`src/rtl/hash_job_ctrl.sv`:
```
`default_nettype none
// ============================================================================
// Module   : hash_job_ctrl
// Brief    : Walks a nonce range on one hashing core; stops on hit/end/abort.
// Revision : 1.0
// ============================================================================
module hash_job_ctrl #(
    parameter int NONCE_W = 32,
    parameter int CNT_W   = 32
) (
    input  logic               clk_i,
    input  logic               rst_ni,
    input  logic               start_i,
    input  logic               abort_i,
    input  logic               clr_status_i,
    input  logic [NONCE_W-1:0] nonce_start_i,
    input  logic [NONCE_W-1:0] nonce_end_i,
    input  logic               core_ready_i,
    output logic               core_start_o,
    output logic [NONCE_W-1:0] core_nonce_o,
    input  logic               core_done_i,
    input  logic               core_hit_i,
    output logic               busy_o,
    output logic               done_o,
    output logic               found_o,
    output logic               aborted_o,
    output logic [NONCE_W-1:0] found_nonce_o,
    output logic [NONCE_W-1:0] cur_nonce_o,
    output logic [CNT_W-1:0]   op_count_o,
    output logic               irq_o
);

    typedef enum logic [1:0] {
        S_IDLE  = 2'd0,
        S_ISSUE = 2'd1,
        S_WAIT  = 2'd2
    } state_t;

    localparam logic [CNT_W-1:0] c_CNT_MAX = '1;

    state_t               state_q, state_d;
    logic [NONCE_W-1:0]   cur_nonce_q, cur_nonce_d;
    logic [NONCE_W-1:0]   end_nonce_q, end_nonce_d;
    logic [NONCE_W-1:0]   found_nonce_q, found_nonce_d;
    logic [CNT_W-1:0]     op_count_q, op_count_d;
    logic                 done_q, done_d;
    logic                 found_q, found_d;
    logic                 aborted_q, aborted_d;
    logic                 irq_q, irq_d;

    always_ff @(posedge clk_i) begin
        if (!rst_ni) begin
            state_q       <= S_IDLE;
            cur_nonce_q   <= '0;
            end_nonce_q   <= '0;
            found_nonce_q <= '0;
            op_count_q    <= '0;
            done_q        <= 1'b0;
            found_q       <= 1'b0;
            aborted_q     <= 1'b0;
            irq_q         <= 1'b0;
        end else begin
            state_q       <= state_d;
            cur_nonce_q   <= cur_nonce_d;
            end_nonce_q   <= end_nonce_d;
            found_nonce_q <= found_nonce_d;
            op_count_q    <= op_count_d;
            done_q        <= done_d;
            found_q       <= found_d;
            aborted_q     <= aborted_d;
            irq_q         <= irq_d;
        end
    end

    always_comb begin
        state_d       = state_q;
        cur_nonce_d   = cur_nonce_q;
        end_nonce_d   = end_nonce_q;
        found_nonce_d = found_nonce_q;
        op_count_d    = op_count_q;
        done_d        = done_q;
        found_d       = found_q;
        aborted_d     = aborted_q;
        irq_d         = 1'b0;

        // Clear first so that a flag set by a same-cycle job end overrides it.
        if (clr_status_i) begin
            done_d    = 1'b0;
            found_d   = 1'b0;
            aborted_d = 1'b0;
        end

        case (state_q)
            S_IDLE: begin
                if (start_i && !abort_i) begin
                    state_d     = S_ISSUE;
                    cur_nonce_d = nonce_start_i;
                    end_nonce_d = nonce_end_i;
                    op_count_d  = '0;
                    done_d      = 1'b0;
                    found_d     = 1'b0;
                    aborted_d   = 1'b0;
                end
            end
            S_ISSUE: begin
                if (abort_i) begin
                    state_d   = S_IDLE;
                    done_d    = 1'b1;
                    aborted_d = 1'b1;
                    irq_d     = 1'b1;
                end else if (core_ready_i) begin
                    state_d = S_WAIT;
                end
            end
            S_WAIT: begin
                // Abort outranks a coincident completion: the result is discarded.
                if (abort_i) begin
                    state_d   = S_IDLE;
                    done_d    = 1'b1;
                    aborted_d = 1'b1;
                    irq_d     = 1'b1;
                end else if (core_done_i) begin
                    if (op_count_q != c_CNT_MAX) begin
                        op_count_d = op_count_q + CNT_W'(1);
                    end
                    if (core_hit_i) begin
                        state_d       = S_IDLE;
                        done_d        = 1'b1;
                        found_d       = 1'b1;
                        found_nonce_d = cur_nonce_q;
                        irq_d         = 1'b1;
                    end else if (cur_nonce_q == end_nonce_q) begin
                        state_d = S_IDLE;
                        done_d  = 1'b1;
                        irq_d   = 1'b1;
                    end else begin
                        state_d     = S_ISSUE;
                        cur_nonce_d = cur_nonce_q + NONCE_W'(1);
                    end
                end
            end
            default: begin
                state_d = S_IDLE;
            end
        endcase
    end

    assign core_start_o  = (state_q == S_ISSUE) && core_ready_i;
    assign core_nonce_o  = cur_nonce_q;
    assign busy_o        = (state_q != S_IDLE);
    assign done_o        = done_q;
    assign found_o       = found_q;
    assign aborted_o     = aborted_q;
    assign found_nonce_o = found_nonce_q;
    assign cur_nonce_o   = cur_nonce_q;
    assign op_count_o    = op_count_q;
    assign irq_o         = irq_q;

endmodule
`default_nettype wire

```
`config.mk`:
```
export PLATFORM = asap7
export DESIGN_NAME = hash_job_ctrl
export DESIGN_NICKNAME = d
export VERILOG_FILES = /design/src/rtl/hash_job_ctrl.sv
export SDC_FILE = /design/constraint.sdc
export NUM_CORES = 1
export LEC_CHECK = 0
export ABC_AREA = 0
export CAP_MARGIN = 20
export CORE_ASPECT_RATIO = 0.5
export CORE_MARGIN = 1.2
export CORE_UTILIZATION = 60
export CORNER = TC
export DETAILED_ROUTE_END_ITERATION = 16
export DONT_BUFFER_PORTS = 1
export PLACE_DENSITY_LB_ADDON = 0.2
export SLEW_MARGIN = 20
export SYNTH_ARGS = -nofsm -noshare
export SYNTH_HDL_FRONTEND = slang
export SYNTH_SLANG_ARGS = --single-unit
```
`constraint.sdc`:
```
# times in ps, capacitances in fF
create_clock -name clk_i -period 1020 [get_ports clk_i]
set_clock_uncertainty 5 [all_clocks]
set_input_delay 306 -clock clk_i [delete_from_list [all_inputs] [get_ports clk_i]]
set_output_delay 306 -clock clk_i [all_outputs]
set_load 5 [all_outputs]
```
==> results of run 1 <==
[final cells by class]
type                       count  share of cell area [%]
clock buffer                  27                    5.92
clock inverter                 4                   0.318
inverter                     128                    5.11
multi-input combinational    536                    51.0
sequential                   134                    35.6
tap                           68                    1.80
timing repair buffer           4                   0.318
[cell usage in the layout, fill, tap and decap left out, types with 2 or more instances in the layout]
master / Yosys / routed
BUFx10: 0 / 17
OAI21x1: 16 / 16
NOR3x1: 3 / 3
OA21x2: 29 / 29
AND4x1: 10 / 10
OR4x1: 36 / 36
XOR2x2: 27 / 27
INVx3: 0 / 2
OAI22x1: 4 / 4
OR3x1: 79 / 79
BUFx3: 3 / 4
DFFHQNx1: 134 / 134
BUFx4f: 1 / 2
NAND2x1: 50 / 50
INVx5: 0 / 2
AOI21x1: 4 / 4
AO22x1: 4 / 4
OA31x2: 2 / 2
AOI211x1: 4 / 4
AO21x1: 44 / 44
AND3x1: 35 / 35
AND5x1: 2 / 2
AND2x2: 22 / 22
OR5x1: 6 / 6
INVx1: 127 / 127
AO221x1: 3 / 3
OA211x2: 79 / 79
AO32x1: 28 / 28
NOR2x1: 23 / 23
BUFx24: 0 / 6
OR2x2: 19 / 19
AOI221x1: 3 / 3
[state kept, by name, indices dropped and copies added, names as in the netlist]
name,count
op_count_o,32
irq_o,1
aborted_o,1
found_nonce_o,32
core_nonce_o,32
end_nonce_q,32
done_o,1
found_o,1
state_q,2
[logic make-up (layout without fill, tap and decap cells)]
group	Yosys count	in the layout
buffers and inverters	223	163
flip-flops	134	134
AO/OA/AOI/OAI	222	222
AND/OR/NAND/NOR	285	285
XOR/XNOR	29	29
[metal layers]
layer | global-route usage (%) | wire (um)
M4 | 7.28 | 411
M5 | 4.53 | 169
M7 | 0 | 0
M6 | 0 | 0
M3 | 21.3 | 1080
M2 | 27.7 | 955
[metrics by stage]
step	utilization (%)	cell area [um^2]	worst slack [ps]	hold WS, ps	instances
5_1_grt	63.3	110	357	67.1	901
3_5_place_dp	59.4	103	357	64.2	870
3_3_place_gp	59.4	103	358	63.3	870
6_report	63.3	110	358	65.3	901
4_1_cts	63.3	110	357	64.5	901
2_1_floorplan	-	108	359	60.9	893
[worst max-delay path by stage]
| stage | startpoint | to | slack, ps | cells past startpoint |
|---|---|---|---|---|
| floorplan | core_ready_i | core_start_o | 359 | 1 |
| global placement | core_ready_i | core_start_o | 358 | 1 |
| detailed placement | core_ready_i | core_start_o | 357 | 1 |
| CTS | core_ready_i | core_start_o | 357 | 1 |
| global route | core_ready_i | core_start_o | 357 | 1 |
| finish | core_ready_i | core_start_o | 358 | 1 |
[power breakdown]
part	internal (uW)	switching [uW]	leakage (uW)	total [uW]
sequential	164	8.48	0.0297	173
clock	137	67.2	0.0104	205
combinational	21.2	29.6	0.0576	50.8
total	323	105	0.0976	428
==> impl_metrics.csv, run 1 <==
group,metric,value,unit
critical_path,cp_num_buf_inv,0,
logic_synthesis,synth_ff_type,"DFFHQNx1",
detailed_routing,dr_total_vias,8086,
min_path,min_to,"op_count_o[10]",
detailed_routing,dr.pass1.iters,4,
flow_run,max_cap_viol_count,0,
logic_synthesis,netlist_area,108,um^2
logic_synthesis,avgSynthCellArea,0.121,um^2
cells_and_area,area_growth_syn_to_layout,1.81,%
timing,grt_setup_unrepaired,"false",
die,num_rows,34,
logic_synthesis,yosys-top-cells-count,"134 x DFFHQNx1, 127 x INVx1, 88 x BUFx2",
clocking,clk_latency,85,ps
logic_synthesis,synth-async-reset-ratio,0,%
clocking,cts_hold_buf,0,
die,fp.dieH,11.9,um
global_routing,grt_overflow,0,
timing,setup_viol,0,
cells_and_area,drive_above_1_share,26.1,%
die,ios,206,
clocking,cts_max_level,4,
cells_and_area,fin_nets,893,
timing,slew_headroom,24.5,%
min_path,hold_class,"reg -> reg",
place,dp_hpwl,1840,um
critical_path,reg2reg_to,"core_nonce_o[12]",
logic_synthesis,synthMostInstantiatedCell,"DFFHQNx1",
timing,fin_crit_sh,64.9,%
timing,min_period,662,ps
critical_path,crit_chain,"AND3x1",
clocking,cts.path.max_buffers,2,
timing,final-hold-violation-count,0,
die,die_area,254,um^2
logic_synthesis,synth_comb_area_leader,"simple AND/OR/NAND/NOR gates",
pwr,powerDensity,3900,nW/um^2
critical_path,slowest_delay,45,ps
cells_and_area,nFillCells,911,
logic_synthesis,synth_top_cell_area_share,36.2,%
global_routing,grt_pass1_vias,7106,
logic_synthesis,synthXorXnorAreaFrac,4.32,%
die,start_util,62.2,%
critical_path,worstSetupEndpointType,"primary output",
cells_and_area,multi_input_area,56.0,um^2
timing,setup-tns-final,0,ps
global_routing,grt_usage,12.3,%
die,coreArea,174,um^2
logic_synthesis,synth_cell_types,35,
global_routing,grt_max_degree,133,
logic_synthesis,ys_seq_elements,134,
detailed_routing,wl_per_cell,2.91,um
cells_and_area,seqCellArea,39.1,um^2
place,portBuffers,0,
detailed_routing,antenna_left,0,
pwr,finalPower,428,uW
clocking,cts.clk_slew.worst_paths,16,ps
detailed_routing,vias_per_cell,8.97,
timing,slew_violations,0,
min_path,min_from,"op_count_o[10]",
critical_path,path_class,"in -> out",
logic_synthesis,synth.area.top_cells,"DFFHQNx1 36%, OA211x2 8.5%, OR3x1 6.4%",
critical_path,start_kind,"input port",
logic_synthesis,seq_area_frac_synth,36.2,%
logic_synthesis,synth_cells,893,
clocking,numCtsBuffers,17,
logic_synthesis,synth_top_area_cell,"DFFHQNx1",
critical_path,crit_required,709,ps
clocking,post_cts_resized,0,
critical_path,worst-path-max-fanout,2,
pwr,leakagePower,0.0976,uW
timing,tightestPinTransition,241,ps
logic_synthesis,syn-num-nets,965,
critical_path,worstRegToRegCells,6,
logic_synthesis,synth-compound-area-share,23.4,%
min_path,min_path_cells,2,
outcome,status,"complete, no violations",
clocking,cts_root_buf,"BUFx4",
clocking,cts_sinks,134,
cells_and_area,antenna_cells,0,
clocking,cts_setup_buffers,0,
detailed_routing,drc_errors,0,
logic_synthesis,yosys.area_share.simple,24.1,%
clocking,cts_tree,"built",
logic_synthesis,synth_adder_area_share,0,%
detailed_routing,routed_wl,2620,um
critical_path,arrival,351,ps
place,finalWeightedCongestion,0.597,
global_routing,grt_pass1_wl,3950,um
timing,fmax,1510,MHz
die,fp.dieW,21.4,um
critical_path,worstReg2RegStart,"state_q[0]",
critical_path,cp_slowest_cell,"AND3x1",
pwr,ir_worst_vdd,1230,uV
critical_path,reg2reg_slack,523,ps
critical_path,crit_family,"simple AND/OR/NAND/NOR gates",
detailed_routing,drt_iter0_drc,287,
logic_synthesis,synth-warning-count,1,
(Power assumes the default switching activity.)
==> run 2, diff against run 1 <==
==> constraint.sdc (replaced) <==
# times in ps, capacitances in fF
create_clock -name clk_i -period 635 [get_ports clk_i]
set_clock_uncertainty 5 [all_clocks]
set_input_delay 190.5 -clock clk_i [delete_from_list [all_inputs] [get_ports clk_i]]
set_output_delay 190.5 -clock clk_i [all_outputs]
set_load 5 [all_outputs]
==> impl_metrics.csv, run 2 (same netlist as run 1, synthesis figures left out) <==
group,metric,value,unit
die,coreArea,174,um^2
die,fp.dieW,21.4,um
timing,fin_crit_sh,72.8,%
critical_path,crit_required,699,ps
place,dp_hpwl,1850,um
cells_and_area,layout_commonest_cell,"DFFHQNx1",
cells_and_area,seqCellArea,39.1,um^2
die,start_util,62.2,%
timing,fmax,2160,MHz
clocking,cts.path.max_buffers,2,
min_path,min_to,"op_count_o[27]",
clocking,numCtsBuffers,17,
timing,final-hold-violation-count,0,
detailed_routing,wl_per_cell,2.90,um
place,finalWeightedCongestion,0.589,
place,portBuffers,0,
timing,grt_setup_unrepaired,"false",
cells_and_area,area_growth_syn_to_layout,1.11,%
die,num_rows,34,
critical_path,worstSetupEndpointType,"flop",
clocking,cts_sinks,134,
critical_path,reg2reg_to,"core_nonce_o[0]",
pwr,powerDensity,5970,nW/um^2
detailed_routing,drt_iter0_drc,275,
critical_path,worstRegToRegCells,7,
die,fp.dieH,11.9,um
die,ios,206,
cells_and_area,multi_input_area,56.0,um^2
global_routing,grt_pass1_wl,3900,um
global_routing,grt_overflow,0,
pwr,ir_worst_vdd,2410,uV
cells_and_area,layout_common_cells,"134 x DFFHQNx1, 127 x INVx1, 79 x OR3x1, 79 x OA211x2, 50 x NAND2x1",
critical_path,worstReg2RegStart,"core_nonce_o[3]",
cells_and_area,drive_above_1_share,26.2,%
global_routing,grt_usage,12.2,%
critical_path,reg2reg_slack,173,ps
cells_and_area,nFillCells,916,
timing,setup-tns-final,0,ps
clocking,cts_tree,"built",
clocking,clk_latency,85,ps
clocking,cts.clk_slew.worst_paths,16,ps
critical_path,start_kind,"flop",
place,place_inst,871,
detailed_routing,drc_errors,0,
global_routing,grt_max_degree,133,
cells_and_area,fin_nets,894,
cells_and_area,fin_cells,903,
min_path,hold_class,"reg -> reg",
timing,slew_headroom,21.2,%
pwr,leakagePower,0.0962,uW
clocking,cts_root_buf,"BUFx4",
timing,setup_viol,0,
detailed_routing,antenna_left,0,
detailed_routing,dr_total_vias,8143,
place,dpl_cell_area,103,um^2
timing,tightestPinTransition,252,ps
critical_path,startpoint,"core_nonce_o[3]",
critical_path,arrival,526,ps
timing,slew_violations,0,
outcome,status,"complete, no violations",
flow_run,max_cap_viol_count,0,
detailed_routing,dr.pass1.iters,4,
detailed_routing,vias_per_cell,9.02,
detailed_routing,routed_wl,2620,um
clocking,cts_max_level,4,
cells_and_area,final_util,62.9,%
cells_and_area,antenna_cells,0,
cells_and_area,design_area,109,um^2
clocking,post_cts_resized,0,
global_routing,grt_pass1_vias,7108,
timing,min_period,462,ps
min_path,min_from,"op_count_o[27]",
clocking,cts_hold_buf,0,
critical_path,path_class,"reg -> reg",
clocking,cts_setup_buffers,0,
die,die_area,254,um^2
min_path,min_path_cells,1,
critical_path,worst-path-max-fanout,24,
run 2: changes by cell type in the layout (fill, tap and decap cells not counted):
cell,before,now
INVx6,0,1
BUFx2,1,0
BUFx3,4,5
BUFx24,6,2
INVx5,2,1
BUFx10,17,21
INVx3,2,4
run 2: worst max-delay path, stage by stage, from the launching register on:
cell and delay (ps):
DFFHQNx1 69, INVx1 77, OAI22x1 26, AO221x1 36, OR4x1 49, NOR2x1 95
OA31x2 61, OA211x2 26
run 2: worst max-delay path by stage:
stage                                  to  slack, ps
after floorplan            op_count_o[19]        196
after global placement    core_nonce_o[5]        127
after detailed placement  core_nonce_o[5]        118
after CTS                 core_nonce_o[5]        172
after global routing      core_nonce_o[0]        163
final                     core_nonce_o[0]        173
run 2: cell type report:
type                    instances  share of cell area [%]
well taps                      68                    1.82
inverters                     128                    5.14
multi-input cells             536                    51.3
clock inverters                 6                   0.468
clock buffers                  26                    5.04
flip-flops and latches        134                    35.8
repair buffers                  5                   0.401
run 2: through the flow:
| stage | worst slack [ps] | hold WS (ps) | total power (uW) |
|---|---|---|---|
| 2_1_floorplan | 196 | 60.9 | 367 |
| 3_3_place_gp | 127 | 63.8 | 365 |
| 3_5_place_dp | 118 | 63.8 | 366 |
| 4_1_cts | 172 | 64.1 | 651 |
| 5_1_grt | 163 | 66.9 | 664 |
| 6_report | 173 | 63.9 | 651 |
run 2: metal layers:
metal | GRT usage [%] | routed length [um] | vias to the layer above
M1 | - | - | 2943
M2 | 27.1 | 940 | 4291
M3 | 21.5 | 1080 | 703
M4 | 6.98 | 426 | 200
M5 | 4.59 | 174 | 4
M6 | 0 | 0 | 2
M7 | 0 | 0 | -
run 2: report_power, final:
group          leakage [uW]  switching (uW)  internal (uW)
logic                0.0577            47.4           34.3
registers            0.0297            13.6            264
clock network       0.00886             108            184
total                0.0962             169            482
==> run 3, diff against run 2 <==
--- a/config.mk
+++ b/config.mk
@@ -5,11 +5,11 @@
 export SDC_FILE = /design/constraint.sdc
 export NUM_CORES = 1
 export LEC_CHECK = 0
-export ABC_AREA = 0
+export ABC_AREA = 1
 export CAP_MARGIN = 20
 export CORE_ASPECT_RATIO = 0.5
 export CORE_MARGIN = 1.2
-export CORE_UTILIZATION = 60
+export CORE_UTILIZATION = 58
 export CORNER = TC
 export DETAILED_ROUTE_END_ITERATION = 16
 export DONT_BUFFER_PORTS = 1
==> constraint.sdc (replaced) <==
# times in ps, capacitances in fF
create_clock -name clk_i -period 410 [get_ports clk_i]
set_clock_uncertainty 5 [all_clocks]
set_input_delay 123 -clock clk_i [delete_from_list [all_inputs] [get_ports clk_i]]
set_output_delay 123 -clock clk_i [all_outputs]
set_load 5 [all_outputs]
==> impl_metrics.csv, run 3 <==
group,metric,value,unit
outcome,status,"complete, no violations",
logic_synthesis,yosys-top-cells-count,"134 x DFFHQNx1, 125 x INVx1, 119 x NAND2x1",
critical_path,worstSetupEndpointType,"primary output",
clocking,cts.path.max_buffers,2,
logic_synthesis,synth_comb_area_leader,"compound AO/OA/AOI/OAI gates",
logic_synthesis,synth_cell_types,29,
place,dp_slack,35.9,ps
clocking,cts_max_level,4,
die,die_area,280,um^2
logic_synthesis,synth_ff_type,"DFFHQNx1",
clocking,clk_latency,87,ps
timing,slew_headroom,42.2,%
clocking,cts_sinks,134,
logic_synthesis,synth-warning-count,1,
timing,tightestPinTransition,185,ps
logic_synthesis,syn-num-nets,1053,
global_routing,grt_usage,10.9,%
critical_path,arrival,241,ps
logic_synthesis,synth_top_area_cell,"DFFHQNx1",
cells_and_area,drive_above_1_share,30.3,%
detailed_routing,route.m3.wl,1110,um
critical_path,startpoint,"state_q[0]",
die,fp.dieH,12.4,um
logic_synthesis,synth-compound-area-share,26.1,%
logic_synthesis,seq_area_frac_synth,33.4,%
timing,setup-tns-final,0,ps
global_routing,grt_pass1_wl,3840,um
detailed_routing,drt_iter0_drc,158,
logic_synthesis,netlist_area,117,um^2
critical_path,start_kind,"flop",
cells_and_area,antenna_cells,0,
cells_and_area,area_growth_syn_to_layout,5.17,%
place,dp_hpwl,1790,um
logic_synthesis,synth-async-reset-ratio,0,%
detailed_routing,dr_total_vias,7982,
critical_path,worst-path-max-fanout,5,
global_routing,grt_max_degree,93,
detailed_routing,wl_per_cell,2.43,um
detailed_routing,dr.pass1.iters,4,
logic_synthesis,ys_seq_elements,134,
min_path,hold_class,"in -> reg",
flow_run,max_cap_viol_count,0,
detailed_routing,routed_wl,2500,um
die,num_rows,36,
clocking,cts_tree,"built",
detailed_routing,routed-wl-m4,298,um
critical_path,crit_required,282,ps
clocking,post_cts_resized,0,
place,finalWeightedCongestion,0.541,
timing,min_period,369,ps
critical_path,path_class,"reg -> out",
timing,whs,35.8,ps
cells_and_area,layout_commonest_cell,"DFFHQNx1",
timing,grt_setup_unrepaired,"false",
detailed_routing,drc_errors,0,
logic_synthesis,synthMostInstantiatedCell,"DFFHQNx1",
pwr,ir_worst_vdd,4350,uV
global_routing,grt_overflow,0,
timing,fmax,2710,MHz
critical_path,worstReg2RegStart,"core_nonce_o[2]",
cells_and_area,layout_common_cells,"134 x DFFHQNx1, 122 x INVx1, 119 x NAND2x1",
die,start_util,60.1,%
detailed_routing,vias_per_cell,7.74,
cells_and_area,fin_nets,1018,
logic_synthesis,synth_top_cell_area_share,33.4,%
logic_synthesis,synth_adder_area_share,0,%
detailed_routing,antenna_left,0,
clocking,cts.clk_slew.worst_paths,16,ps
clocking,cts_root_buf,"BUFx4",
place,portBuffers,0,
die,coreArea,195,um^2
timing,fin_crit_sh,90.0,%
logic_synthesis,synthXorXnorAreaFrac,6.85,%
logic_synthesis,synth_cells,981,
pwr,finalPower,1130,uW
die,fp.dieW,22.5,um
timing,setup_viol,0,
logic_synthesis,yosys.area_share.simple,23.3,%
die,ios,206,
logic_synthesis,avgSynthCellArea,0.119,um^2
clocking,numCtsBuffers,17,
detailed_routing,wl_m2,922,um
min_path,min_from,"nonce_start_i[11]",
timing,final-hold-violation-count,0,
pwr,leakagePower,0.112,uW
clocking,cts_setup_buffers,0,
pwr,powerDensity,9150,nW/um^2
logic_synthesis,synth.area.top_cells,"DFFHQNx1 33%, OA21x2 9.2%, NAND2x1 8.9%",
clocking,cts_hold_buf,0,
global_routing,grt_pass1_vias,7469,
timing,slew_violations,0,
timing,setup_slack,41.0,ps
[run 3: cell types whose count changed in the layout (fill, tap and decap cells not counted), sizes merged, moves of 12 or more]
cell   previous run  this run
XNOR2             1        33
OA21             29       106
AOI21             4        53
AND3             35        50
OR2              19         1
OR4              36         0
BUF              31        59
NOR2             23        79
AO21             44        61
NAND2            50       122
AO32             28         0
OA211            79        34
OAI21            16        28
OR3              79         2
[run 3: per-stage QoR]
step | std cells | instance area, um^2 | util [%]
after CTS | 1031 | 123 | 63.2
after global routing | 1031 | 123 | 63.2
after global placement | 999 | 116 | 59.5
after detailed placement | 999 | 116 | 59.5
after floorplan | 981 | 117 | -
final | 1031 | 123 | 63.2
[run 3: where the power goes]
| group | switching [uW] | internal, uW |
|---|---|---|
| clock network | 167 | 357 |
| logic | 101 | 70.2 |
| registers | 20.1 | 411 |
| total | 288 | 838 |
[run 3: final timing paths]
kind	end	slack [ps]	cells after the start
setup reg to reg	core_nonce_o[26]	53	10
setup / recovery	core_start_o	41	3
hold reg to reg	op_count_o[8]	57	1
hold / removal	core_nonce_o[11]	36	2
[run 3: final cells by class]
type                    count  area [um^2]
fillers                  1056         71.7
inverters                 129         5.74
clock buffers              28         6.79
flip-flops and latches    134         39.1
clock inverters             4        0.292
well taps                  72         2.10
repair buffers             31         3.24
multi-input cells         633         65.8
[run 3: metal layers]
layer	part of all wire (%)	GRT usage (%)	vias to the layer above
M2	37	22.9	4208
M6	0	0	0
M3	45	20.4	501
M7	0	0	-
M4	12	5.56	193
M5	6.7	4.83	4
M1	-	-	3076
[run 3: critical path: stages, from the launching register on]
cell and delay (ps):
DFFHQNx1 66, INVx1 26, NAND2x1 28, NOR2x1 35
[run 3: cell families (layout without fill, tap and decap cells)]
family          count (synthesis)  count (layout)
compound gates                288             288
buf+inv                       214             192
simple gates                  295             295
flops                         134             134
xor+xnor                       50              50
